## src/rtl/pong_ball_motion.sv

```systemverilog
// Frame-rate ball physics for the pong demo. On each rising edge of vertical
// sync the ball centre moves one step. It bounces off the top, bottom and right
// walls and off the paddle. A miss on the left returns the ball to screen centre,
// where it is held for a serve delay before it moves again.
//
// state    | meaning
// ---------+--------------------------------------------------------------
// ST_SERVE | ball held at centre, counting frame ticks up to the serve delay
// ST_MOVE  | ball advances one step per frame tick, with wall and paddle bounces
module pong_ball_motion #(
  parameter int GRAPHICS_WIDTH     = 1280,
  parameter int GRAPHICS_HEIGHT    = 800,
  parameter int BORDER_WIDTH       = 50,
  parameter int BALL_RADIUS        = 10,
  parameter int BALL_SPEED_X       = 4,
  parameter int BALL_SPEED_Y       = 3,
  parameter int PADDLE_WIDTH       = 20,
  parameter int PADDLE_LENGTH      = 200,
  parameter int SERVE_DELAY_FRAMES = 60,
  parameter int POSITION_REG_MAX   = 11
) (
  input  logic                      pixel_clock,
  input  logic                      reset,
  input  logic                      vga_vertical_sync,
  input  logic [POSITION_REG_MAX:0] paddle_x,
  input  logic [POSITION_REG_MAX:0] paddle_y,
  output logic [POSITION_REG_MAX:0] ball_x,
  output logic [POSITION_REG_MAX:0] ball_y,
  output logic                      serving,
  output logic                      miss_pulse
);

  localparam int W     = POSITION_REG_MAX + 1;
  localparam int SW    = W + 1;
  localparam int CNT_W = (SERVE_DELAY_FRAMES > 1) ? $clog2(SERVE_DELAY_FRAMES) : 1;

  localparam logic [W-1:0]     X_CENTRE  = W'(GRAPHICS_WIDTH / 2);
  localparam logic [W-1:0]     Y_CENTRE  = W'(GRAPHICS_HEIGHT / 2);
  localparam logic [SW-1:0]    Y_TOP     = SW'(BORDER_WIDTH + BALL_RADIUS);
  localparam logic [SW-1:0]    Y_BOTTOM  = SW'(GRAPHICS_HEIGHT - BORDER_WIDTH - BALL_RADIUS);
  localparam logic [SW-1:0]    X_RIGHT   = SW'(GRAPHICS_WIDTH - BORDER_WIDTH - BALL_RADIUS);
  localparam logic [SW-1:0]    X_MISS    = SW'(BORDER_WIDTH + BALL_RADIUS + BALL_SPEED_X);
  localparam logic [SW-1:0]    SPD_X     = SW'(BALL_SPEED_X);
  localparam logic [SW-1:0]    SPD_Y     = SW'(BALL_SPEED_Y);
  localparam logic [CNT_W-1:0] CNT_LAST  = CNT_W'(SERVE_DELAY_FRAMES - 1);

  typedef enum logic {ST_SERVE, ST_MOVE} state_t;

  state_t           state, state_nxt;
  logic [CNT_W-1:0] serve_cnt, serve_cnt_nxt;
  logic [W-1:0]     ball_x_nxt, ball_y_nxt;
  logic             dir_right, dir_right_nxt;
  logic             dir_down, dir_down_nxt;
  logic             serving_nxt, miss_nxt;
  logic             last_vsync;
  logic             tick;

  // Widened copies so every bound check is an addition that cannot wrap.
  logic [SW-1:0] bx_w, by_w, px_w, py_w;
  logic [SW-1:0] x_plus, x_minus, y_plus, y_minus;
  logic          paddle_hit;

  assign tick = vga_vertical_sync & ~last_vsync;

  assign bx_w    = {1'b0, ball_x};
  assign by_w    = {1'b0, ball_y};
  assign px_w    = {1'b0, paddle_x};
  assign py_w    = {1'b0, paddle_y};
  assign x_plus  = bx_w + SPD_X;
  assign x_minus = bx_w - SPD_X;
  assign y_plus  = by_w + SPD_Y;
  assign y_minus = by_w - SPD_Y;

  assign paddle_hit = (bx_w < px_w + SW'(PADDLE_WIDTH + BALL_RADIUS + BALL_SPEED_X)) &&
                      (bx_w >= px_w + SW'(BALL_RADIUS)) &&
                      (py_w <= by_w) &&
                      (by_w <= py_w + SW'(PADDLE_LENGTH));

  // State and position registers; reset returns the ball to centre in serve.
  always_ff @(posedge pixel_clock) begin
    if (reset) begin
      state      <= ST_SERVE;
      serve_cnt  <= '0;
      ball_x     <= X_CENTRE;
      ball_y     <= Y_CENTRE;
      dir_right  <= 1'b1;
      dir_down   <= 1'b0;
      serving    <= 1'b1;
      miss_pulse <= 1'b0;
      last_vsync <= 1'b0;
    end else begin
      state      <= state_nxt;
      serve_cnt  <= serve_cnt_nxt;
      ball_x     <= ball_x_nxt;
      ball_y     <= ball_y_nxt;
      dir_right  <= dir_right_nxt;
      dir_down   <= dir_down_nxt;
      serving    <= serving_nxt;
      miss_pulse <= miss_nxt;
      last_vsync <= vga_vertical_sync;
    end
  end

  // Per-tick serve countdown and ball physics; nothing changes between ticks.
  always_comb begin
    state_nxt     = state;
    serve_cnt_nxt = serve_cnt;
    ball_x_nxt    = ball_x;
    ball_y_nxt    = ball_y;
    dir_right_nxt = dir_right;
    dir_down_nxt  = dir_down;
    serving_nxt   = serving;
    miss_nxt      = 1'b0;

    if (tick) begin
      case (state)
        ST_SERVE: begin
          if (serve_cnt == CNT_LAST) begin
            state_nxt     = ST_MOVE;
            serving_nxt   = 1'b0;
            serve_cnt_nxt = '0;
          end else begin
            serve_cnt_nxt = serve_cnt + CNT_W'(1);
          end
        end

        ST_MOVE: begin
          if (dir_down) begin
            if (y_plus > Y_BOTTOM) begin
              ball_y_nxt   = Y_BOTTOM[W-1:0];
              dir_down_nxt = 1'b0;
            end else begin
              ball_y_nxt = y_plus[W-1:0];
            end
          end else begin
            if (by_w < Y_TOP + SPD_Y) begin
              ball_y_nxt   = Y_TOP[W-1:0];
              dir_down_nxt = 1'b1;
            end else begin
              ball_y_nxt = y_minus[W-1:0];
            end
          end

          if (dir_right) begin
            if (x_plus > X_RIGHT) begin
              ball_x_nxt    = X_RIGHT[W-1:0];
              dir_right_nxt = 1'b0;
            end else begin
              ball_x_nxt = x_plus[W-1:0];
            end
          end else if (paddle_hit) begin
            ball_x_nxt    = paddle_x + W'(PADDLE_WIDTH + BALL_RADIUS);
            dir_right_nxt = 1'b1;
          end else if (bx_w < X_MISS) begin
            // The miss discards this tick's y step and flips y relative to
            // the direction held before the tick.
            miss_nxt      = 1'b1;
            state_nxt     = ST_SERVE;
            serving_nxt   = 1'b1;
            serve_cnt_nxt = '0;
            ball_x_nxt    = X_CENTRE;
            ball_y_nxt    = Y_CENTRE;
            dir_right_nxt = 1'b1;
            dir_down_nxt  = ~dir_down;
          end else begin
            ball_x_nxt = x_minus[W-1:0];
          end
        end

        default: state_nxt = ST_SERVE;
      endcase
    end
  end

endmodule

```

## config.mk

```make
export PLATFORM = asap7
export DESIGN_NAME = pong_ball_motion
export DESIGN_NICKNAME = d
export VERILOG_FILES = /design/src/rtl/pong_ball_motion.sv
export SDC_FILE = /design/constraint.sdc
export NUM_CORES = 1
export LEC_CHECK = 0
export ABC_AREA = 1
export BUFFER_PORTS_ARGS = -buffer_cell BUFx2_ASAP7_75t_R
export CORE_MARGIN = 2
export CORE_UTILIZATION = 40
export CORNER = BC
export CTS_BUF_LIST = BUFx8_ASAP7_75t_R
export DETAILED_ROUTE_END_ITERATION = 12
export PLACE_DENSITY = 0.62
export RECOVER_POWER = 25
export SLEW_MARGIN = 10
export SYNTH_ARGS = -nofsm -noshare
export SYNTH_HDL_FRONTEND = slang
export SYNTH_SLANG_ARGS = --single-unit
export TNS_END_PERCENT = 50
```

## constraint.sdc

```tcl
# times in ps, capacitances in fF
create_clock -name pixel_clock -period 690 [get_ports pixel_clock]
set_input_delay 138 -clock pixel_clock [delete_from_list [all_inputs] [get_ports pixel_clock]]
set_output_delay 138 -clock pixel_clock [all_outputs]
set_load 2 [all_outputs]
```

==> results of run 1 <==
-- stage by stage --
step / setup slack, ps / hold WS (ps) / std cells
2_1_floorplan: 277.2 / 34.13 / 841
3_3_place_gp: 206.1 / 35.32 / 961
3_5_place_dp: 202.6 / 35.45 / 961
4_1_cts: 247.2 / 36.16 / 969
5_1_grt: 229.1 / 36.93 / 969
6_report: 244.3 / 35.91 / 969
-- critical path, cell delays in order --
cell and delay (ps):
BUFx2_ASAP7_75t_R 25, AOI21x1_ASAP7_75t_R 43, INVx4_ASAP7_75t_R 16, NAND2x2_ASAP7_75t_R 25, NOR2x2_ASAP7_75t_R 18, NAND2x1_ASAP7_75t_R 17, AOI21x1_ASAP7_75t_R 12, OAI21x1_ASAP7_75t_R 13
NOR2x1_ASAP7_75t_R 15, NAND3x1_ASAP7_75t_R 17, AOI21x1_ASAP7_75t_R 14, AOI21x1_ASAP7_75t_R 38, OAI21x1_ASAP7_75t_R 35, AND2x2_ASAP7_75t_R 29, NOR2x2_ASAP7_75t_R 7
-- layout make-up --
class,instances,area [µm²]
timing repair buffer,52,3.791
clock inverter,3,0.2187
tap,108,3.149
multi-input combinational,639,70.14
clock buffer,5,0.8748
inverter,126,5.584
fill,1200,122.3
sequential,36,10.50
-- per-layer routing --
| layer | GRT usage, % | up-vias | wire (µm) |
|---|---|---|---|
| M1 | - | 2734 | - |
| M3 | 12.30 | 199 | 883 |
| M4 | 1.169 | 27 | 97 |
| M5 | 0.8488 | 0 | 25 |
| M6 | 0 | 0 | 0 |
| M7 | 0 | - | 0 |
| M2 | 14.99 | 3521 | 809 |
-- power groups by stage --
stage | combinational (mW) | sequential, mW | clock (mW)
5_1_grt | 0.0798 | 0.0797 | 0.0698
4_1_cts | 0.0765 | 0.0798 | 0.0676
2_1_floorplan | 0.0677 | 0.0823 | 0
3_5_place_dp | 0.0764 | 0.0823 | 0
3_3_place_gp | 0.0762 | 0.0823 | 0
6_report | 0.0760 | 0.0798 | 0.0661
-- placed cells by master, fill, tap and decap left out, drive strengths merged --
master / instances
AOI211: 1
OR4: 1
INV: 129
OAI22: 3
OAI21: 88
AND5: 1
DFFHQN: 36
AO22: 1
BUF: 57
AND2: 33
XNOR2: 7
AOI21: 85
NOR3: 16
AO221: 2
OR3: 4
XOR2: 47
AO21: 34
NOR2: 103
AND4: 4
OR2: 2
AND3: 28
MAJ: 5
AOI22: 3
NAND2: 125
OA21: 15
OR5: 1
NAND3: 30
-- path summary, 6_finish.rpt --
check,end,slack [ps],cells past startpoint
worst min-delay path,serving,36,1
worst max-delay path,serve_cnt[1],244,15
worst min register to register,serving,36,1
worst max register to register,ball_x[4],339,13
-- flip-flops by register name, summed over array words and instances, names as in the netlist --
name        flops
serve_cnt       6
state           1
last_vsync      1
serving         1
ball_x         12
miss_pulse      1
dir_right       1
ball_y         12
dir_down        1
-- kinds of logic (layout without fill, tap and decap cells) --
group                      after synthesis  count (layout)
DFF                                     36              36
and+or+nand+nor                        348             348
adders and majority gates                5               5
buffers and inverters                  166             186
AOI/OAI and AO/OA                      232             232
xor gates and xnor gates                54              54
==> run summary, run 1 <==
The flow ran to the end, and the final reports show no timing, DRC or antenna violations. The worst setup path is of the in -> reg kind. The category of the worst setup path capture point is a flip-flop. In this run the remaining antenna-violating nets after routing total 0. The final count of negative-setup-slack endpoints came out at 0. The DRC marker count from the first detailed-route iteration is 77.

Port buffering added 52 buffers. The clock latency on the worst-skew pair came out at 37 ps. In the synthesized netlist, the number of instances is 841. The fraction of synthesized cell area taken by the top area cell type is 11.74%. The synthesized netlist net count came out at 868.

Before antenna repair, the detailed router went through 4 iterations. The average via count per standard cell is 6.688. In this run the most critical hold path is launched from serving. The number of global-route vias before repair came to 6025. For the worst setup path, the data arrival time is 474 ps. Setup repair after global routing left no endpoint under its margin. Measured along the x axis, the die boundary spans 18.95 µm.

By area, the combinational part of the netlist is dominated by simple AND/OR/NAND/NOR gates. The switching share of power came out at 35.80%. The leakage power came out at 62.75 nW. In this run the worst path has a maximum fanout of 11.

The largest net degree at the start of global routing is 22. The root buffer cell chosen for the clock tree is BUFx8_ASAP7_75t_R. The simple-gate share of the synthesized area is 38.75%. Cell internal power was estimated by the tool at 0.1424 mW. The congestion estimate from routability-driven global placement came to 0.5625.

The maximum achievable frequency is 2.244 GHz. The startpoint identified for the worst register-to-register timing path is ball_y[6]. Of the total power, combinational logic draws 34.3%.

The design draws 0.2218 mW. The number of rows created at floorplan came out at 54. The remaining routing DRC violations is 0. After the last flow step, the layout net total stands at 887. The net switching power of the design came out at 0.07942 mW. By area the synthesized netlist is led by DFFHQNx1_ASAP7_75t_R, NAND2x1_ASAP7_75t_R, OAI21x1_ASAP7_75t_R. In this run, post-CTS hold repair placed 0 buffers. The number of clock buffers inserted by TritonCTS came out at 5.

The combined global-route utilization of all metal layers came out at 6.087%. Counting flops with an async set or reset pin after synthesis yields a share of 0%. The cell area after layout came out at 94.26 µm². For the final database, setup skew stands at 2.406 ps. The placed standard-cell area is 93.17 µm².

The warning count from the yosys run came out at 1. After synthesis, the most frequently instantiated cells are INVx1_ASAP7_75t_R, NAND2x1_ASAP7_75t_R, NOR2x1_ASAP7_75t_R. The final count of hold timing violations is 0.

In this run the post-CTS setup repair buffer count came out at 0. After detailed routing, the total wire length is 1.816 mm. The largest area contributor in the synthesized netlist is DFFHQNx1_ASAP7_75t_R. The final antenna diode count came out at 0. The I/O pin total is 53. The synthesized-area fraction occupied by ao, oa, aoi and oai cells came out at 29.25%. The power share of the clock group is 29.8%.

The worst max-slew margin expressed relative to the limit came out at 64.02%. In this run the cell area of the synthesized design comes to 89.43 µm². The fraction of power consumed by sequential logic came out at 36.0%.

The part of the Yosys area used for sequential elements came out at 11.74%. Tracing the worst setup path back leads to its startpoint at paddle_x[1]. The die height came out at 18.95 µm.

The global-route wire length before repair is 2.980 mm. The final-report max-slew violation count came out at 0. The final clock period utilization by the worst path came out at 64.60%. The post-DP HPWL is 1.534 mm. Dividing the detail-routed wire length by the instance count gives 1.874 µm. The worst hold path belongs to the class reg -> reg.

The maximum resistive drop on vdd came out at 1.155 mV. The initial cell density of the core is 41.31%. The flop and latch count out of synthesis came out at 36. The max-capacitance violation count came out at 0.

The ratio of cells with drive above 1 in the final layout is 21.02%. The final core area utilization came out at 43.54%. The slew of the pin with the lowest slew margin came out at 115.1 ps.

The minimum clock period after layout came out at 445.7 ps. The number of vias after detailed routing is 6481. The power density of the placed cells came out at 2354 nW/µm². In this run the mean area of a mapped cell was 0.1063 µm². The clock net in this run drives a total of 36 sinks. The layout overhead on the synthesized area came out at 5.396%. The xor/xnor cell area share of the yosys netlist is 9.700%.

The number of gates resized after CTS was 0. After clock tree synthesis, the clock-pin slew on the worst setup and hold paths is 12 ps. The most used flip-flop cell after synthesis is DFFHQNx1_ASAP7_75t_R. Summed over all layers, the global routing overflow is 0. The total die area came out at 359.2 µm². The unique cell type count in the Yosys netlist is 36.

The core box area is 216.5 µm². The clock tree from TritonCTS is built. Among all cell types in the netlist, the one instantiated most often is INVx1_ASAP7_75t_R. Summed over all failing endpoints, the final setup total negative slack is 0 ps. STA puts the critical path data required time at 719 ps.

The longest clock path from root to sink contains 2 buffers. The post-synthesis adder-cell area fraction is 0.7336%. The worst setup path is launched from a primary input.

The H-tree was split into 2 levels.
(Power assumes the default switching activity.)
==> run 2: changes to the inputs <==
==> constraint.sdc (replaced) <==
# times in ps, capacitances in fF
create_clock -name pixel_clock -period 435 [get_ports pixel_clock]
set_input_delay 87 -clock pixel_clock [delete_from_list [all_inputs] [get_ports pixel_clock]]
set_output_delay 87 -clock pixel_clock [all_outputs]
set_load 2 [all_outputs]
==> run 2 against run 1 <==
  * Highest routed layer unchanged
  * Critical path type unchanged
  * Register-to-register slack worse by 240 ps
  * Sequential power up 59%
  * Clock power up 63%
  * Global-route usage up 0.087 points
  * First-iteration DRC count up 43%
  * Via count up 1.3%
  * Routed wire length up 0.88%
  * Setup slack worse by 170 ps
  * Non-clock buffer count up 5
==> run summary, run 2 (synthesis gave the netlist of run 1 again) <==
The core box area came to 216.5 µm² (unchanged). The cell area after layout came to 94.73 µm² (+0.50%). The port buffer count is 52 (unchanged).

The average via count per standard cell was 6.738 (+0.75%). The number of buffers added for setup after CTS was 0 (unchanged). By startpoint and endpoint, the worst setup path is classified as in -> reg. The ratio of cells with drive above 1 in the final layout came out at 21.25% (+0.23 points).

The clock tree from TritonCTS is built. STA classifies the critical path endpoint as a flip-flop. The required time reported for the critical path endpoint is 464 ps (-255 ps). The post-DP HPWL came to 1.541 mm (+0.42%).

The final-layout worst hold slack came to 39.54 ps (+3.634 ps). In the final layout, the registers with the most flip-flops are ball_x: 12 flops, ball_y: 12 flops, serve_cnt: 6 flops. The wire length on M4 was 114 µm (+18%). The number of nets in the finished design is 892 (+0.56%). The area used by sequential logic in the layout is 10.50 µm² (unchanged). In the layout the commonest cells are INVx1_ASAP7_75t_R, NAND2x1_ASAP7_75t_R, NOR2x1_ASAP7_75t_R. The remaining routing DRC violations came out at 0 (unchanged). The final-report max-slew violation count is 0 (unchanged). The I/O pin total is 53 (unchanged). The total chip power was 0.3560 mW (+60%).

The clock slew at the register clock pins of the worst setup and hold paths is 12 ps (about the same). The number of global-route vias before repair came out at 6022 (-0.050%). The clock tree buffer depth came out at 2 (unchanged). The final antenna diode count came out at 0 (unchanged). The routed length on M2 was 817 µm (+0.99%). The final worst-path setup slack came out at 76.76 ps (-167.5 ps). The combined global-route utilization of all metal layers is 6.174% (+0.087 points).

The clock latency on the worst-skew pair came out at 37 ps (about the same). The critical register-to-register path startpoint is ball_x[4]. The H-tree depth came out at 2 (unchanged). The post-cts repair resize count is 0 (unchanged). The sink of the worst hold path is serving. The final count of negative-setup-slack endpoints is 0 (unchanged).

The horizontal die dimension came to 18.95 µm (unchanged). The signal on the critical path passes through BUFx2 > NAND2x1 > OAI21x1 > NAND2x1 > XOR2x2 > XOR2x2 > NOR2x1 > INVx1 > OAI21x1 > NAND2x1 > NAND2x1 > OAI21x1 > NOR2x1 > NOR2x1 > AND2x2. The remaining antenna violation count after routing is 0 (unchanged). The first-pass iteration count of the detailed router is 3 (-1). The number of standard cells in the layout, taps in and fillers out is 974 (+0.52%). The buffer type at the clock tree root is BUFx8_ASAP7_75t_R. The die height came to 18.95 µm (unchanged). In this run the most critical hold path is launched from serving. The initial cell density of the core came to 41.31% (unchanged). In this run the critical register-to-register path is captured at ball_x[1]. STA classifies the critical path startpoint as a primary input. The power density of the placed cells is 3759 nW/µm² (+60%). The reg2reg setup slack is 100 ps (-239 ps). The maximum achievable frequency came out at 2.791 GHz. The path category of the worst min-delay check is reg -> reg. The final clock skew was 2.049 ps (-0.3563 ps).

The maximum fanout along the worst path came out at 11 (unchanged). The delay of the slowest cell on the worst path is 33 ps (-10 ps). Leaving out fill and tap cells, the most frequent cell in the layout is INVx1_ASAP7_75t_R.

The final count of hold timing violations came to 0 (unchanged). The leakage power is 63.31 nW (+0.90%). For this design, the slowest cell found on the critical path is NAND2x1_ASAP7_75t_R. The number of cells on the worst reg-to-reg path came out at 16 (+3). Of the available clock period, the critical path in the final layout requires 82.35%. The placer's final routability congestion estimate is 0.5573 (-0.92%). The DRC marker count from the first detailed-route iteration came out at 110 (+43%). The layout filler cell count is 1225 (+2.1%).

The multi-input logic area is 70.14 µm² (unchanged). The largest net degree at the start of global routing is 22 (unchanged). The worst max-slew margin expressed relative to the limit came out at 65.99% (+2.0 points).

The layout overhead on the synthesized area came out at 5.918%. The placed cell count is 966 (+0.52%). The global-route wire length before repair is 3.003 mm (+0.77%). The maximum resistive drop on vdd is 1.891 mV (+64%). The wire length on M3 came out at 868 µm (-1.7%). The total die area is 359.2 µm² (unchanged). The flow ran to the end, and the final reports show no timing, DRC or antenna violations. The wire length after detailed routing came to 1.832 mm (+0.88%). The number of sinks handled by clock tree synthesis came to 36 (unchanged).

The total negative slack for setup checks came out at 0 ps (unchanged). The number of clock buffers inserted by TritonCTS is 5 (unchanged). Subtracting the final worst setup slack from the clock period gives 358.2 ps. The routed length per instance is 1.881 µm (+0.36%). The quantity of hold-fixing buffers added after cts came out at 0 (unchanged). Setup repair after global routing left no endpoint under its margin. The slew of the pin with the lowest slew margin came out at 108.8 ps (-6.306 ps). The arrival time reported for the critical path endpoint is 387 ps (-88 ps).

The number of rows created at floorplan came out at 54 (unchanged). The worst hold path depth is 1 (unchanged). The placed standard-cell area is 93.60 µm² (+0.47%). The number of vias after detailed routing came out at 6563 (+1.3%). The most frequent cell on the critical path is NAND2x1_ASAP7_75t_R. The pre-CTS worst setup slack came to 33.79 ps (-168.8 ps).

The final core area utilization came to 43.75% (+0.22 points). The max-capacitance violation count was 0 (unchanged). The total grt overflow is 0 (unchanged).
run 2: cell count changes in the layout (fill, tap and decap cells not counted):
cell,previous run,this run
INVx2_ASAP7_75t_R,3,2
BUFx8_ASAP7_75t_R,5,6
BUFx2_ASAP7_75t_R,52,53
INVx3_ASAP7_75t_R,1,0
INVx1_ASAP7_75t_R,123,125
BUFx3_ASAP7_75t_R,0,4
INVx4_ASAP7_75t_R,2,1
run 2: worst max path at each step:
stage,slack [ps],to,from
after global placement,37,ball_x[0],paddle_y[3]
after global routing,64,ball_y[1],paddle_x[1]
after CTS,78,ball_y[1],paddle_x[1]
final,77,ball_y[1],paddle_x[1]
after detailed placement,34,ball_y[1],paddle_x[1]
after floorplan,73,ball_y[1],paddle_y[4]
run 2: layout make-up:
cell class	instances	area share, %
clock buffer	6	1.108
clock inverter	2	0.09235
inverter	126	5.895
multi-input combinational	639	74.05
sequential	36	11.08
tap	108	3.325
timing repair buffer	57	4.448
run 2: critical path: cells and delay by family:
kind / cells / cell delay, ps
compound gates: 3 / 60
simple gates: 8 / 146
buf+inv: 2 / 35
xor+xnor: 2 / 53
run 2: routing by layer:
layer,vias to the layer above,track usage (%),part of all wire (%)
M1,2743,-,-
M2,3579,15.29,45
M3,208,12.31,47
M4,33,1.169,6.2
M5,0,1.003,1.7
M6,0,0,0
M7,-,0,0
run 2: where the power goes:
| group | leakage [nW] | internal (mW) | switching (mW) |
|---|---|---|---|
| logic | 56.7 | 0.0451 | 0.0762 |
| clock network | 0.946 | 0.0633 | 0.0447 |
| registers | 5.64 | 0.126 | 0.000820 |
==> run 3: changes to the inputs <==
==> constraint.sdc (replaced) <==
# times in ps, capacitances in fF
create_clock -name pixel_clock -period 375 [get_ports pixel_clock]
set_input_delay 75 -clock pixel_clock [delete_from_list [all_inputs] [get_ports pixel_clock]]
set_output_delay 75 -clock pixel_clock [all_outputs]
set_load 2 [all_outputs]
==> run 3 against run 2 <==
  * Setup slack got worse by 31 ps
  * Die area unchanged
  * Via count increased by 0.98%
  * Sequential power increased by 16%
  * Register-to-register slack got worse by 38 ps
  * Non-clock buffer count increased by 21
  * Largest cell class unchanged
  * Largest power group unchanged
  * Highest routed layer unchanged
==> run summary, run 3 (synthesis gave the netlist of run 1 again) <==
The total grt overflow came out at 0 (unchanged). The maximum resistive drop on vdd came out at 1.389 mV (-27%). The leakage power came out at 65.15 nW (+2.9%). The total negative slack for setup checks came to 0 ps (unchanged). The maximum fanout along the worst path is 8 (-3). The global-route wire length before repair was 3.040 mm (+1.2%). The relative contribution of combinational cells to total power was 35.8% (+1.7 points). The tree is rooted in a BUFx8_ASAP7_75t_R. The final clock skew came out at 2.435 ps (+0.3860 ps).

The port buffer count is 52 (unchanged). The number of nets in the finished design was 913 (+2.4%). The number of global-route vias before repair is 6187 (+2.7%). The number of buffers added for setup after CTS came out at 0 (unchanged). The library cell used most frequently in the layout, excluding fill and tap cells, is INVx1_ASAP7_75t_R. The number of vias after detailed routing is 6627 (+0.98%).

The number of sinks handled by clock tree synthesis is 36 (unchanged). The placed standard-cell area came to 95.50 µm² (+2.0%). The average via count per standard cell is 6.667 (-1.1%).

The max-capacitance violation count is 0 (unchanged). The ratio of cells with drive above 1 in the final layout came to 23.14% (+1.9 points). The library cells used most frequently in the layout, excluding fill and tap cells, are INVx1_ASAP7_75t_R, NAND2x1_ASAP7_75t_R, NOR2x1_ASAP7_75t_R. The final clock period utilization by the worst path came out at 87.82%. Setup repair after global routing left no endpoint under its margin. The final count of hold timing violations came out at 0 (unchanged). The arrival time reported for the critical path endpoint is 353 ps (-34 ps).

The power share of the clock group came out at 27.9% (-2.5 points). The fraction of power consumed by sequential logic is 36.2% (+0.6 points). The final count of negative-setup-slack endpoints came out at 0 (unchanged). The category of the worst setup path capture point is a flip-flop. The final worst-path setup slack is 45.68 ps (-31.07 ps). The post-cts repair resize count came out at 0 (unchanged). The worst setup path is of the in -> reg kind. The final-layout worst hold slack was 38.42 ps (-1.117 ps). The clock slew at the register clock pins of the worst setup and hold paths is 12 ps (about the same).

The wire length after detailed routing is 1.844 mm (+0.66%). The internal power came out at 0.2637 mW (+13%). The placer's final routability congestion estimate came out at 0.5657 (+1.5%).

The number of standard cells in the layout, taps in and fillers out is 994 (+2.1%). The core box area is 216.5 µm² (unchanged). The multi-input logic area came out at 70.14 µm² (unchanged).

The clock latency on the worst-skew pair is 37 ps (about the same). The number of clock buffers inserted by TritonCTS is 5 (unchanged). The run finished with clean final reports. The cell area after layout came out at 96.43 µm² (+1.8%). The worst max-slew margin expressed relative to the limit is 65.97% (about the same).

The pre-CTS worst setup slack came out at 4.206 ps (-29.58 ps). The remaining antenna violation count after routing was 0 (unchanged). The routed length per instance is 1.855 µm (-1.4%). The final core area utilization is 44.54% (+0.79 points). The layout filler cell count is 1244 (+1.6%). The number of rows created at floorplan came out at 54 (unchanged).

The combined global-route utilization of all metal layers came out at 6.227% (+0.054 points). The switching share of power is 34.98% (+0.79 points). The total die area is 359.2 µm² (unchanged). The initial cell density of the core came out at 41.31% (unchanged).

The I/O pin total is 53 (unchanged). The final antenna diode count was 0 (unchanged). The die height came out at 18.95 µm (unchanged). The area used by sequential logic in the layout came out at 10.50 µm² (unchanged).

The net switching power of the design is 0.1419 mW (+17%). The maximum achievable frequency came out at 3.037 GHz. The remaining routing DRC violations came out at 0 (unchanged). The first-pass iteration count of the detailed router came to 4 (+1). The clock tree buffer depth came to 2 (unchanged). Relative to the synthesized area, the layout overhead comes to 7.825%. The post-DP HPWL came out at 1.576 mm (+2.3%). The startpoint class of the critical path is a primary input.

The quantity of hold-fixing buffers added after cts was 0 (unchanged). The power density of the placed cells is 4206 nW/µm² (+12%). The final-report max-slew violation count was 0 (unchanged). The slew of the pin with the lowest slew margin came out at 108.9 ps (+0.06354 ps). The placed cell count came to 987 (+2.2%).

The required time reported for the critical path endpoint came out at 399 ps (-65 ps). TritonCTS built the clock tree. The horizontal die dimension came out at 18.95 µm (unchanged).

The DRC marker count from the first detailed-route iteration came out at 121 (+10%). The largest net degree at the start of global routing came out at 21 (-4.5%). In the final layout, the registers with the most flip-flops are ball_x: 12 flops, ball_y: 12 flops, serve_cnt: 6 flops. The path category of the worst min-delay check is reg -> reg. The routed design could run at a clock period as short as 329.3 ps.

The H-tree depth was 2 (unchanged). The total chip power came out at 0.4056 mW (+14%).
[run 3: cell types whose count changed in the layout (fill, tap and decap cells not counted), sizes merged]
cell | previous run | this run
BUF | 63 | 83
[run 3: power groups by stage]
stage	sequential [mW]	combinational, mW	clock, mW
5_1_grt	0.147	0.152	0.120
6_report	0.147	0.145	0.113
3_5_place_dp	0.151	0.146	0
4_1_cts	0.147	0.146	0.115
2_1_floorplan	0.151	0.124	0
3_3_place_gp	0.151	0.146	0
[run 3: final timing paths]
kind,startpoint,endpoint,slack [ps],cells past startpoint
setup / recovery,paddle_y[6],serve_cnt[5],46,16
hold / removal,serving,serving,38,1
setup reg to reg,ball_x[2],ball_x[0],62,14
hold reg to reg,serving,serving,38,1
[run 3: layout make-up]
cell class	instances	area share, %
Multi-Input combinational cell	639	72.74
Sequential cell	36	10.89
Timing Repair Buffer	78	6.305
Inverter	126	5.791
Tap cell	108	3.266
Clock buffer	5	0.9072
Clock inverter	2	0.1058
[run 3: critical path, cell delays in order]
cell and delay (ps):
BUFx2_ASAP7_75t_R 17, NOR2x1_ASAP7_75t_R 15, OAI21x1_ASAP7_75t_R 26, AOI21x1_ASAP7_75t_R 28, NOR2x1_ASAP7_75t_R 18, NAND2x1_ASAP7_75t_R 13, AOI21x1_ASAP7_75t_R 12, NAND2x1_ASAP7_75t_R 16
NOR2x1_ASAP7_75t_R 12, NAND2x1_ASAP7_75t_R 11, OAI21x1_ASAP7_75t_R 22, NAND2x1_ASAP7_75t_R 16, OAI21x1_ASAP7_75t_R 19, AOI21x1_ASAP7_75t_R 25, NAND2x1_ASAP7_75t_R 11, AOI21x1_ASAP7_75t_R 10
[run 3: metal layers]
metal | wire length (µm) | GRT usage [%] | vias to the layer above
M5 | 38 | 1.157 | 0
M1 | - | - | 2785
M3 | 877 | 12.57 | 216
M6 | 0 | 0 | 0
M4 | 100 | 0.8904 | 28
M7 | 0 | 0 | -
M2 | 827 | 15.37 | 3598
